The PDK used here is ASAP7 with modified .lib files: the timing, capacitance and power values were changed, while the .lef, .gds and wire RC files are unchanged. All results below are for the modified .lib, and differ from what the original PDK gives.

===== src/rtl/fredkin_mux_pipe.sv =====
// fredkin_mux_pipe: pipelined N:1 word multiplexer built only from Fredkin gates.
// The binary mux tree has one register stage per level. Every unselected operand bit
// (the R output of each gate) is carried down the pipe as garbage. The select (the
// P output of each level) is also carried down the pipe, so the datapath is reversible.

// fredkin_gate: controlled swap. When a=0, b passes to q and c passes to r.
// When a=1, the two inputs are swapped. The control input a passes through unchanged on p.
module fredkin_gate (
    input  logic a,
    input  logic b,
    input  logic c,
    output logic p,
    output logic q,
    output logic r
);
    assign p = a;
    assign q = a ? c : b;
    assign r = a ? b : c;
endmodule

module fredkin_mux_pipe #(
    parameter int WIDTH = 8,
    parameter int SEL_W = 2,
    localparam int NUM_IN = 1 << SEL_W,
    localparam int GARB_W = WIDTH * (NUM_IN - 1)
) (
    input  logic                    clk,
    input  logic                    rst,
    input  logic                    in_valid,
    output logic                    in_ready,
    input  logic [WIDTH*NUM_IN-1:0] in_data,
    input  logic [SEL_W-1:0]        in_sel,
    output logic                    out_valid,
    input  logic                    out_ready,
    output logic [WIDTH-1:0]        out_data,
    output logic [SEL_W-1:0]        out_sel,
    output logic [GARB_W-1:0]       out_garbage
);

    // adv[k] is high when stage k loads this cycle.
    // adv[SEL_W] is high when the consumer side frees the last stage.
    logic [SEL_W:0]   adv;
    logic [SEL_W-1:0] stage_valid;

    // Ripple the advance condition from the output back to the input.
    // A stage can load when it is empty or when the stage after it moves on.
    always_comb begin
        adv        = '0;
        adv[SEL_W] = ~stage_valid[SEL_W-1] | out_ready;
        for (int k = SEL_W - 1; k >= 0; k--) begin
            adv[k] = ~stage_valid[k] | adv[k+1];
        end
    end

    assign in_ready = adv[0];

    genvar gi, gj;
    generate
        for (gi = 0; gi < SEL_W; gi++) begin : gen_stage
            localparam int NW_IN  = NUM_IN >> gi;             // words entering this level
            localparam int NW_OUT = NW_IN / 2;                // words leaving this level
            localparam int GATES  = NW_OUT * WIDTH;           // one gate per output bit
            localparam int GB_CUR = WIDTH * (NUM_IN - NW_OUT); // garbage held after this level

            logic                    src_valid;
            logic [WIDTH*NW_IN-1:0]  src_words;
            logic [SEL_W-1:0]        src_sel;

            logic [GATES-1:0]        q_vec;
            logic [GATES-1:0]        r_vec;
            // The select bit is threaded through the P output of every gate in the level.
            // The P output of the last gate becomes the select bit that is carried on.
            logic [GATES:0]          ctl;
            logic [SEL_W-1:0]        sel_next;
            logic [GB_CUR-1:0]       garb_next;

            logic                    valid_reg;
            logic [GATES-1:0]        words_reg;
            logic [SEL_W-1:0]        sel_reg;
            logic [GB_CUR-1:0]       garb_reg;

            if (gi == 0) begin : gen_src_in
                assign src_valid = in_valid;
                assign src_words = in_data;
                assign src_sel   = in_sel;
                assign garb_next = r_vec;
            end else begin : gen_src_prev
                assign src_valid = gen_stage[gi-1].valid_reg;
                assign src_words = gen_stage[gi-1].words_reg;
                assign src_sel   = gen_stage[gi-1].sel_reg;
                // This level's garbage sits above the garbage gathered by earlier levels.
                assign garb_next = {r_vec, gen_stage[gi-1].garb_reg};
            end

            assign ctl[0] = src_sel[gi];

            // Output word j is a mux of word 2j (select=0) and word 2j+1 (select=1).
            for (gj = 0; gj < GATES; gj++) begin : gen_gate
                localparam int PAIR = gj / WIDTH;
                localparam int BITN = gj % WIDTH;
                fredkin_gate u_gate (
                    .a (ctl[gj]),
                    .b (src_words[(2*PAIR)*WIDTH + BITN]),
                    .c (src_words[(2*PAIR+1)*WIDTH + BITN]),
                    .p (ctl[gj+1]),
                    .q (q_vec[gj]),
                    .r (r_vec[gj])
                );
            end

            // The select travels with the data. This level's bit comes back from the gate chain.
            always_comb begin
                sel_next     = src_sel;
                sel_next[gi] = ctl[GATES];
            end

            assign stage_valid[gi] = valid_reg;

            // Stage register. A bubble clears only the valid flag; the payload registers keep their old values.
            always_ff @(posedge clk or posedge rst) begin
                if (rst) begin
                    valid_reg <= 1'b0;
                    words_reg <= '0;
                    sel_reg   <= '0;
                    garb_reg  <= '0;
                end else if (adv[gi]) begin
                    valid_reg <= src_valid;
                    if (src_valid) begin
                        words_reg <= q_vec;
                        sel_reg   <= sel_next;
                        garb_reg  <= garb_next;
                    end
                end
            end
        end
    endgenerate

    assign out_valid   = gen_stage[SEL_W-1].valid_reg;
    assign out_data    = gen_stage[SEL_W-1].words_reg;
    assign out_sel     = gen_stage[SEL_W-1].sel_reg;
    assign out_garbage = gen_stage[SEL_W-1].garb_reg;

endmodule

===== config.mk =====
export PLATFORM = asap7
export DESIGN_NAME = fredkin_mux_pipe
export DESIGN_NICKNAME = d
export VERILOG_FILES = /design/src/rtl/fredkin_mux_pipe.sv
export SDC_FILE = /design/constraint.sdc
export NUM_CORES = 1
export LEC_CHECK = 0
export ABC_CLOCK_PERIOD_IN_PS = 190
export BUFFER_PORTS_ARGS = -buffer_cell BUFx2_ASAP7_75t_R
export CAP_MARGIN = 15
export CORE_MARGIN = 1
export CORE_UTILIZATION = 50
export CORNER = TC
export CTS_CLUSTER_DIAMETER = 20
export DETAILED_ROUTE_END_ITERATION = 10
export PLACE_DENSITY = 0.75
export SYNTH_ARGS = -nofsm -noshare
export SYNTH_HDL_FRONTEND = slang
export SYNTH_SLANG_ARGS = --single-unit
export TC_NLDM_LIB_FILES = /design/modified/asap7sc7p5t_AO_RVT_TT_nldm_211120.lib /design/modified/asap7sc7p5t_INVBUF_RVT_TT_nldm_220122.lib /design/modified/asap7sc7p5t_OA_RVT_TT_nldm_211120.lib /design/modified/asap7sc7p5t_SIMPLE_RVT_TT_nldm_211120.lib /design/modified/asap7sc7p5t_SEQ_RVT_TT_nldm_220123.lib
export TNS_END_PERCENT = 50

===== constraint.sdc =====
# times in ps, capacitances in fF
create_clock -name clk -period 190 [get_ports clk]
set_input_delay 9.5 -clock clk [delete_from_list [all_inputs] [get_ports clk]]
set_output_delay 9.5 -clock clk [all_outputs]
set_load 10 [all_outputs]

===== asap7_excerpts/config.mk =====
# From asap7/config.mk (excerpt)
# The design's config.mk overrides what is set with ?=.
export DONT_USE_CELLS          = *x1p*_ASAP7* *xp*_ASAP7*
export DONT_USE_CELLS          += SDF* ICG*
export MIN_ROUTING_LAYER       ?= M2
export MIN_CLK_ROUTING_LAYER   ?= M4
export MAX_ROUTING_LAYER       ?= M7

===== asap7_excerpts/tech.lef =====
# From asap7/lef/asap7_tech_1x_201209.lef (excerpt)
LAYER M1
  TYPE ROUTING ;
  DIRECTION VERTICAL ;
  PITCH 0.036 ;
  WIDTH 0.018 ;
END M1
LAYER M2
  TYPE ROUTING ;
  DIRECTION HORIZONTAL ;
  WIDTH 0.018 ;
  PITCH 0.045 0.036 ;
END M2
LAYER M3
  TYPE ROUTING ;
  DIRECTION VERTICAL ;
  PITCH 0.036 ;
  WIDTH 0.018 ;
END M3
LAYER M4
  TYPE ROUTING ;
  DIRECTION HORIZONTAL ;
  PITCH 0.048 ;
  WIDTH 0.024 ;
END M4
LAYER M5
  TYPE ROUTING ;
  DIRECTION VERTICAL ;
  PITCH 0.048 ;
  WIDTH 0.024 ;
END M5
LAYER M6
  TYPE ROUTING ;
  DIRECTION HORIZONTAL ;
  PITCH 0.064 ;
  WIDTH 0.032 ;
END M6
LAYER M7
  TYPE ROUTING ;
  DIRECTION VERTICAL ;
  PITCH 0.064 ;
  WIDTH 0.032 ;
  TYPE ROUTING ;
  DIRECTION VERTICAL ;
END M7
# From asap7/lef/asap7sc7p5t_28_R_1x_220121a.lef (excerpt)
SITE asap7sc7p5t
  CLASS CORE ;
  SIZE 0.054 BY 0.270 ;
END asap7sc7p5t

===== asap7_excerpts/setRC.tcl =====
# From asap7/setRC.tcl (excerpt)
# kohm/um and fF/um, for estimates until the routed wires are extracted.
set_layer_rc -layer M2 -resistance 4.62311E-02 -capacitance 1.84542E-01
set_layer_rc -layer M3 -resistance 3.63251E-02 -capacitance 1.53955E-01
set_layer_rc -layer M4 -resistance 2.03083E-02 -capacitance 1.89434E-01
set_layer_rc -layer M5 -resistance 1.93005E-02 -capacitance 1.71593E-01
set_layer_rc -layer M6 -resistance 1.18619E-02 -capacitance 1.76146E-01
set_layer_rc -layer M7 -resistance 1.25311E-02 -capacitance 1.47030E-01
set_wire_rc -signal -resistance 3.23151E-02 -capacitance 1.73323E-01
set_wire_rc -clock -resistance 5.13971E-02 -capacitance 1.44549E-01

===== asap7_excerpts/modified/cells.lib =====
/* modified .lib: these are not the original PDK's values */
/* Excerpt of the modified library that the flow read. Cells: for some kinds of gate, the type with
   the most instances after synthesis. Some cells of the worst setup path after synthesis are
   included. Delay tables are given for some arcs of that path, cut to the rows and columns near its
   slews and loads. The other tables are samples, cut to their first index points. Units and nominal
   conditions, the same in each file, are given once. Other cells, attributes and tables are
   omitted. */
/* /design/modified/asap7sc7p5t_AO_RVT_TT_nldm_211120.lib (modified) */
library (asap7sc7p5t_AO_RVT_TT_nldm_211120) {
  delay_model : table_lookup;
  capacitive_load_unit (1,ff);
  leakage_power_unit : "1pW";
  time_unit : "1ps";
  voltage_unit : "1V";
  input_threshold_pct_fall : 50;
  input_threshold_pct_rise : 50;
  nom_voltage : 0.7;
  output_threshold_pct_fall : 50;
  output_threshold_pct_rise : 50;
  slew_lower_threshold_pct_fall : 10;
  slew_lower_threshold_pct_rise : 10;
  slew_upper_threshold_pct_fall : 90;
  slew_upper_threshold_pct_rise : 90;
  lu_table_template (delay_template_7x7_x1) {
    variable_1 : input_net_transition;
    variable_2 : total_output_net_capacitance;
  }
  power_lut_template (power_template_7x7_x1) {
    variable_1 : input_transition_time;
    variable_2 : total_output_net_capacitance;
  }
  cell (AOI21x1_ASAP7_75t_R) {
    area : 0.11664;
    leakage_power () {
      value : 69.8275;
    }
    pin (Y) {
      direction : output;
      function : "(!A1 * !B) + (!A2 * !B)";
      timing () {
        related_pin : "A2";
        timing_sense : negative_unate;
        timing_type : combinational;
        cell_fall (delay_template_7x7_x1) {
          index_1 ("20, 40");
          index_2 ("0.36, 0.72");
          values ( \
            "6.39104, 7.23683", \
            "8.09246, 9.16133" \
          );
        }
      }
      internal_power () {
        related_pin : "B";
        when : "(!A1 * !A2)";
        rise_power (power_template_7x7_x1) {
          index_1 ("5, 10");
          index_2 ("0.36, 0.72");
          values ( \
            "0.342437, 0.347765", \
            "0.334681, 0.341308" \
          );
        }
      }
    }
    pin (A1) {
      direction : input;
      capacitance : 1.22377;
    }
    pin (A2) {
      direction : input;
      capacitance : 1.05962;
    }
    pin (B) {
      direction : input;
      capacitance : 1.24781;
    }
  }
}
/* /design/modified/asap7sc7p5t_INVBUF_RVT_TT_nldm_220122.lib (modified) */
library (asap7sc7p5t_INVBUF_RVT_TT_nldm_211120) {
  lu_table_template (delay_template_7x7_x1) {
    variable_1 : input_net_transition;
    variable_2 : total_output_net_capacitance;
  }
  cell (BUFx2_ASAP7_75t_R) {
    area : 0.0729;
    leakage_power () {
      value : 85.9484;
    }
    pin (Y) {
      direction : output;
      function : "A";
    }
    pin (A) {
      direction : input;
      capacitance : 0.502222;
    }
  }
  cell (BUFx3_ASAP7_75t_R) {
    area : 0.08748;
    pin (Y) {
      direction : output;
      function : "A";
      timing () {
        related_pin : "A";
        timing_sense : positive_unate;
        timing_type : combinational;
        cell_fall (delay_template_7x7_x1) {
          index_1 ("5, 10");
          index_2 ("11.52, 23.04");
          values ( \
            "28.1044, 40.2862", \
            "29.7564, 41.9459" \
          );
        }
      }
    }
    pin (A) {
      direction : input;
      capacitance : 0.591815;
    }
  }
  cell (INVx1_ASAP7_75t_R) {
    area : 0.04374;
    leakage_power () {
      value : 28.6489;
    }
    pin (Y) {
      direction : output;
      function : "!A";
      timing () {
        related_pin : "A";
        timing_sense : negative_unate;
        timing_type : combinational;
        cell_rise (delay_template_7x7_x1) {
          index_1 ("5, 10, 20");
          index_2 ("0.72, 1.44, 2.88");
          values ( \
            "5.66386, 8.06982, 12.7719", \
            "7.13348, 9.52504, 14.1966", \
            "9.50642, 12.5203, 17.355" \
          );
        }
      }
    }
    pin (A) {
      direction : input;
      capacitance : 0.51454;
    }
  }
}
/* /design/modified/asap7sc7p5t_OA_RVT_TT_nldm_211120.lib (modified) */
library (asap7sc7p5t_OA_RVT_TT_nldm_211120) {
  lu_table_template (delay_template_7x7_x1) {
    variable_1 : input_net_transition;
    variable_2 : total_output_net_capacitance;
  }
  power_lut_template (power_template_7x7_x1) {
    variable_1 : input_transition_time;
    variable_2 : total_output_net_capacitance;
  }
  cell (OA21x2_ASAP7_75t_R) {
    area : 0.10206;
    leakage_power () {
      value : 144.036;
    }
    pin (Y) {
      direction : output;
      function : "(A1 * B) + (A2 * B)";
      timing () {
        related_pin : "A1";
        timing_sense : positive_unate;
        timing_type : combinational;
        cell_rise (delay_template_7x7_x1) {
          index_1 ("5, 10");
          index_2 ("1.44, 2.88, 5.76");
          values ( \
            "16.6176, 19.523, 24.5659", \
            "17.8158, 20.7193, 25.7559" \
          );
        }
      }
      internal_power () {
        related_pin : "B";
        when : "(!A1 * A2)";
        rise_power (power_template_7x7_x1) {
          index_1 ("5, 10, 20");
          index_2 ("1.44, 2.88");
          values ( \
            "0.178497, 0.187123", \
            "0.174692, 0.183058", \
            "0.170392, 0.174264" \
          );
        }
      }
    }
    pin (A1) {
      direction : input;
      capacitance : 0.532497;
    }
    pin (A2) {
      direction : input;
      capacitance : 0.561495;
    }
    pin (B) {
      direction : input;
      capacitance : 0.549748;
    }
  }
}
/* /design/modified/asap7sc7p5t_SIMPLE_RVT_TT_nldm_211120.lib (modified) */
library (asap7sc7p5t_SIMPLE_RVT_TT_nldm_211120) {
  lu_table_template (delay_template_7x7_x1) {
    variable_1 : input_net_transition;
    variable_2 : total_output_net_capacitance;
  }
  cell (AND2x2_ASAP7_75t_R) {
    area : 0.08748;
    leakage_power () {
      value : 136.305;
    }
    pin (Y) {
      direction : output;
      function : "(A * B)";
      timing () {
        related_pin : "A";
        timing_sense : positive_unate;
        timing_type : combinational;
        cell_rise (delay_template_7x7_x1) {
          index_1 ("5, 10");
          index_2 ("1.44, 2.88, 5.76");
          values ( \
            "15.3048, 18.127, 23.0304", \
            "16.2589, 19.0726, 23.9947" \
          );
        }
      }
    }
    pin (A) {
      direction : input;
      capacitance : 0.357661;
    }
    pin (B) {
      direction : input;
      capacitance : 0.389478;
    }
  }
  cell (NAND2x1_ASAP7_75t_R) {
    area : 0.08748;
    leakage_power () {
      value : 57.4784;
    }
    pin (Y) {
      direction : output;
      function : "(!A) + (!B)";
    }
    pin (A) {
      direction : input;
      capacitance : 1.0694;
    }
    pin (B) {
      direction : input;
      capacitance : 1.06956;
    }
  }
  cell (NAND2x2_ASAP7_75t_R) {
    area : 0.1458;
    pin (Y) {
      direction : output;
      function : "(!A) + (!B)";
      timing () {
        related_pin : "B";
        timing_sense : negative_unate;
        timing_type : combinational;
        cell_rise (delay_template_7x7_x1) {
          index_1 ("20, 40, 80");
          index_2 ("2.88, 5.76, 11.52");
          values ( \
            "12.3511, 16.645, 25.0741", \
            "16.5319, 21.9599, 30.6686", \
            "22.5554, 29.8639, 40.882" \
          );
        }
      }
    }
    pin (A) {
      direction : input;
      capacitance : 2.07581;
    }
    pin (B) {
      direction : input;
      capacitance : 2.20268;
    }
  }
  cell (NOR2x2_ASAP7_75t_R) {
    area : 0.1458;
    leakage_power () {
      value : 116.529;
    }
    pin (Y) {
      direction : output;
      function : "(!A * !B)";
      timing () {
        related_pin : "A";
        timing_sense : negative_unate;
        timing_type : combinational;
        cell_rise (delay_template_7x7_x1) {
          index_1 ("5, 10, 20");
          index_2 ("1.44, 2.88, 5.76");
          values ( \
            "11.0269, 14.4089, 21.0628", \
            "12.7903, 16.1942, 22.8813", \
            "15.5719, 19.3738, 26.1115" \
          );
        }
      }
    }
    pin (A) {
      direction : input;
      capacitance : 1.96941;
    }
    pin (B) {
      direction : input;
      capacitance : 2.09185;
    }
  }
  cell (OR3x1_ASAP7_75t_R) {
    area : 0.08748;
    leakage_power () {
      value : 47.4175;
    }
    pin (Y) {
      direction : output;
      function : "(A) + (B) + (C)";
      timing () {
        related_pin : "A";
        timing_sense : positive_unate;
        timing_type : combinational;
        cell_fall (delay_template_7x7_x1) {
          index_1 ("20, 40, 80");
          index_2 ("0.72, 1.44");
          values ( \
            "20.4626, 22.9376", \
            "24.2384, 26.7694", \
            "29.8744, 32.4656" \
          );
        }
      }
    }
    pin (A) {
      direction : input;
      capacitance : 0.502783;
    }
    pin (B) {
      direction : input;
      capacitance : 0.470103;
    }
    pin (C) {
      direction : input;
      capacitance : 0.470346;
    }
  }
  cell (TIEHIx1_ASAP7_75t_R) {
    area : 0.04374;
    leakage_power () {
      value : 0.438416;
    }
    pin (H) {
      direction : output;
      function : "1";
    }
  }
}
/* /design/modified/asap7sc7p5t_SEQ_RVT_TT_nldm_220123.lib (modified) */
library (asap7sc7p5t_SEQ_RVT_TT_nldm_220123) {
  lu_table_template (delay_template_7x7) {
    variable_1 : input_net_transition;
    variable_2 : total_output_net_capacitance;
  }
  power_lut_template (passive_power_template_7x1) {
    variable_1 : input_transition_time;
  }
  cell (DFFASRHQNx1_ASAP7_75t_R) {
    area : 0.37908;
    leakage_power () {
      value : 129.85;
    }
    pin (QN) {
      direction : output;
      function : "IQN";
      timing () {
        related_pin : "CLK";
        timing_sense : non_unate;
        timing_type : rising_edge;
        cell_fall (delay_template_7x7) {
          index_1 ("5, 10");
          index_2 ("1.44, 2.88, 5.76");
          values ( \
            "40.1118, 46.3791, 55.6453", \
            "41.302, 47.5723, 56.8384" \
          );
        }
      }
    }
    pin (CLK) {
      direction : input;
      capacitance : 0.481415;
      internal_power () {
        when : "(!D * !RESETN * !SETN * !QN)";
        rise_power (passive_power_template_7x1) {
          index_1 ("5, 10");
          values ( \
            "0.459264, 0.454266" \
          );
        }
      }
    }
    pin (D) {
      direction : input;
      capacitance : 0.584146;
    }
    pin (RESETN) {
      direction : input;
      capacitance : 0.769382;
    }
    pin (SETN) {
      direction : input;
      capacitance : 1.12263;
    }
    ff (IQN,IQNN) {
      clear : "!SETN";
      clocked_on : "CLK";
      next_state : "!D";
      preset : "!RESETN";
    }
  }
}

The following results are with the modified .lib, not the original.
Use of the excerpt's cells after synthesis
- instances and area (cell type ; number ; total area (um2)):
    INVx1 ; 71 ; 3.106
    DFFASRHQNx1 ; 70 ; 26.536
    AOI21x1 ; 64 ; 7.465
    OA21x2 ; 36 ; 3.674
    NAND2x1 ; 33 ; 2.887
    AND2x2 ; 16 ; 1.400
    BUFx2 ; 12 ; 0.875
    BUFx3 ; 11 ; 0.962
    OR3x1 ; 3 ; 0.262
    NOR2x2 ; 2 ; 0.292
    NAND2x2 ; 1 ; 0.146
    TIEHIx1 ; 1 ; 0.044
    other types (7) ; 55 ; 6.051
    total ; 375 ; 53.698

Worst setup path after synthesis, arc by arc
Ideal clock, no wire load.
- path kind: reg-to-reg
- launch clock arrival: 0.0 ps
- arcs (cell type ; arc ; transitions ; slew at the input (ps) ; load (fF) ; cell delay (ps)):
    DFFASRHQNx1 ; CLK->QN ; rise->fall ; 0.0 ; 4.88 ; 51.6
    OR3x1 ; A->Y ; fall->fall ; 35.1 ; 0.59 ; 22.9
    BUFx3 ; A->Y ; fall->fall ; 8.0 ; 13.27 ; 31.0
    NAND2x2 ; B->Y ; fall->rise ; 32.5 ; 5.02 ; 18.7
    BUFx3 ; A->Y ; rise->rise ; 22.3 ; 10.60 ; 32.8
    AOI21x1 ; A2->Y ; rise->fall ; 33.6 ; 0.58 ; 8.2
- arrival: 165.1 ps
- data required time: 184.2 ps
- setup slack: 19.1 ps

The following results are with the modified .lib, not the original.
==> metrics.yaml <==
outcome: "finished, final reports clean"
portBuffers: 73
p_sw_mw: 0.601
vias: 4252
cts_sinks: 70
clk_pin_slew_ps: 35
syn_to_final_growth_pct: 32.7
netlist_area_um2: 53.7
drt_wl_total_um: 1210
yosys.area_share.xor_xnor_pct: 0
track_usage_pct: 9.87
p_seq_share_pct: 49.9
p_clk_share_pct: 14.4
synth.avg_cell_area_um2: 0.143
cts_buffer_depth: 2
final_cells: 678
leakage_nw: 29.5
cp.arrival_ps: 233
p_int_mw: 1.26
grt_max_degree: 53
dieWidth_um: 12.4
drv_slew: 0
place_congestion: 0.540
end_kind: "register"
layout-drive-gt1-share_pct: 45.7
grt_pass1_wl_um: 1920
comb_power_share_pct: 35.6
slew_headroom_pct: 67.9
antenna_left: 0
synthCells: 375
die_y_um: 12.4
setup_viol: 0
hpwlAfterDp_um: 818
synthDistinctLibCells: 19
swShare_pct: 32.3
cts_buffers: 9
worst_pin_slew_ps: 103
n_fill_cell: 557
path_cells: "BUFx6f > NOR2x2 > NOR2x2 > BUFx6f > AOI21x1"
worstPathMaxFanout: 15
htreeDepth: 3
power_mw: 1.86
cap_violations: 0
cts_tree: "built"
largest_reg_flops: 24
initial_core_util_pct: 50.7
grt_pass1_vias: 3897
synth_comb_area_leader: "compound AO/OA/AOI/OAI gates"
rsz0062_at_grt: "yes"
nets: 636
drt_iter0_markers: 116
core_area_um2: 106
dp.cells: 582
worstSetupStartpointType: "register"
crit_required_ps: 239
cpPeakStageDelay_ps: 49
period_needed_ps: 184
hold_class: "input port to asynchronous set/reset pin"
fp-row-count: 38
ios: 74
ys_seq_area_share_pct: 49.4
grt.overflow.total: 0
synth-seq-cells: 70
timing.final.crit_share_pct: 96.9
synth_compound_area_share_pct: 30.9
fmax_mhz: 5430
drt-wirelength-per-cell_um: 1.78
finClkSkew_ps: 5.58
hold_violations: 0
root_buffer: "BUFx2"
die-area_um2: 153
critPathSlowestCell: "DFFASRHQNx1"
synth_fa_ha_area_share_pct: 0
timing_worst_setup_path_type: "register to register"
ir_drop_mv: 10.3
yosys.area_share.simple_pct: 9.61
diodes: 0
clk_latency_ps: 62
via_per_inst: 6.27
power.density_mw_per_mm2: 26100
drtPass1Iterations: 4
synth_warnings: 1
route.detailed.drc: 0
## per-stage QoR
step	setup TNS [ps]	setup slack (ps)	hold WS [ps]	util [%]	cell area [um2]
2_1_floorplan	0	19.1	7.77	-	56.7
3_3_place_gp	0	22.1	28.5	60.3	63.8
3_5_place_dp	0	16.3	29.9	60.3	63.8
4_1_cts	0	1.76	1.66	66.9	70.8
5_1_grt	-5.86	-2.97	3.08	67.3	71.3
6_report	0	5.85	4.67	67.3	71.3
## worst max-delay path, delay by kind of cell, from the launching register on
kind,cells,cell delay (ps)
AO/OA/AOI/OAI,1,10
buffers and inverters,2,59
flip-flops,1,49
AND/OR/NAND/NOR,2,46
## layout by cell type (no fill, tap or decap), types with 2 or more instances in the layout
cell type | netlist | routed
NOR2x2 | 2 | 2
TIEHIx1 | 1 | 70
BUFx6f | 2 | 10
DFFASRHQNx1 | 70 | 70
OA21x2 | 36 | 36
OR3x1 | 3 | 3
BUFx2 | 12 | 158
INVx3 | 0 | 2
BUFx3 | 11 | 9
OR2x2 | 2 | 2
OA211x2 | 32 | 32
NAND2x1 | 33 | 33
OA31x2 | 1 | 2
AND2x2 | 16 | 16
AOI21x1 | 64 | 64
INVx1 | 71 | 70
AO21x1 | 16 | 16
BUFx4f | 1 | 2
## logic make-up (layout without fill, tap and decap cells)
| kind of cell | count (synthesis) | in the layout |
|---|---|---|
| compound gates | 150 | 151 |
| flops | 70 | 70 |
| other cells | 1 | 70 |
| simple gates | 57 | 57 |
| buf+inv | 97 | 254 |
## cell type report
class                      count  area, um2  share of cell area [%]
inverter                      71       3.12                    4.38
tap                           76       2.22                    3.11
tie                           70       3.06                    4.30
clock buffer                  11      0.846                    1.19
clock inverter                 4      0.335                   0.471
timing repair buffer         168       13.2                    18.5
multi-input combinational    208       22.0                    30.9
sequential                    70       26.5                    37.2
## repair_timing
action                                  in CTS  in global routing
endpoints found under the hold margin       72                  1
hold buffers                                76                  1
endpoints found under the setup margin       1                 22
resized for setup                            0                  6
setup buffers                                3                  0
gates cloned                                 0                  1
pin swaps                                    0                  1
## routing by layer
layer  vias to the layer above  track usage [%]  wire (um)
M1                        1594                -          -
M2                        2297             22.3        417
M3                         310             19.9        611
M4                          51             3.29        134
M5                           0             3.13         43
M6                           0                0          0
M7                           -                0          0
## final timing paths
check,slack [ps],depth (start not counted),end,from
worst max-delay path,6,5,out_garbage[20],out_valid
worst min-delay path,5,5,out_garbage[3],rst
worst max register to register,6,5,out_garbage[20],out_valid
worst min register to register,34,1,out_garbage[0],gen_stage[0].garb_reg[0]
max in group asynchronous,151,5,gen_stage[0].garb_reg[11],rst
min in group clk,9,6,gen_stage[0].words_reg[15],in_data[31]
## synthesized netlist by cell type
master / number / area, um2
NOR2x2: 2 / 0.292
BUFx4f: 1 / 0.117
OR3x1: 3 / 0.262
OAI21x1: 1 / 0.117
AOI21x1: 64 / 7.46
OR2x2: 2 / 0.175
OA21x2: 36 / 3.67
NAND2x1: 33 / 2.89
AND2x2: 16 / 1.40
DFFASRHQNx1: 70 / 26.5
BUFx2: 12 / 0.875
INVx1: 71 / 3.11
OA31x2: 1 / 0.219
NAND2x2: 1 / 0.146
OA211x2: 32 / 3.73
BUFx3: 11 / 0.962
TIEHIx1: 1 / 0.0437
AO21x1: 16 / 1.40
BUFx6f: 2 / 0.292
## power groups by stage
stage	sequential, mW	combinational [mW]	clock (mW)
floorplan	0.941	0.490	0
global placement	0.952	0.611	0
detailed placement	0.954	0.615	0
CTS	0.929	0.658	0.270
global route	0.934	0.685	0.283
finish	0.928	0.663	0.268
Power figures use the tool's default switching activity.
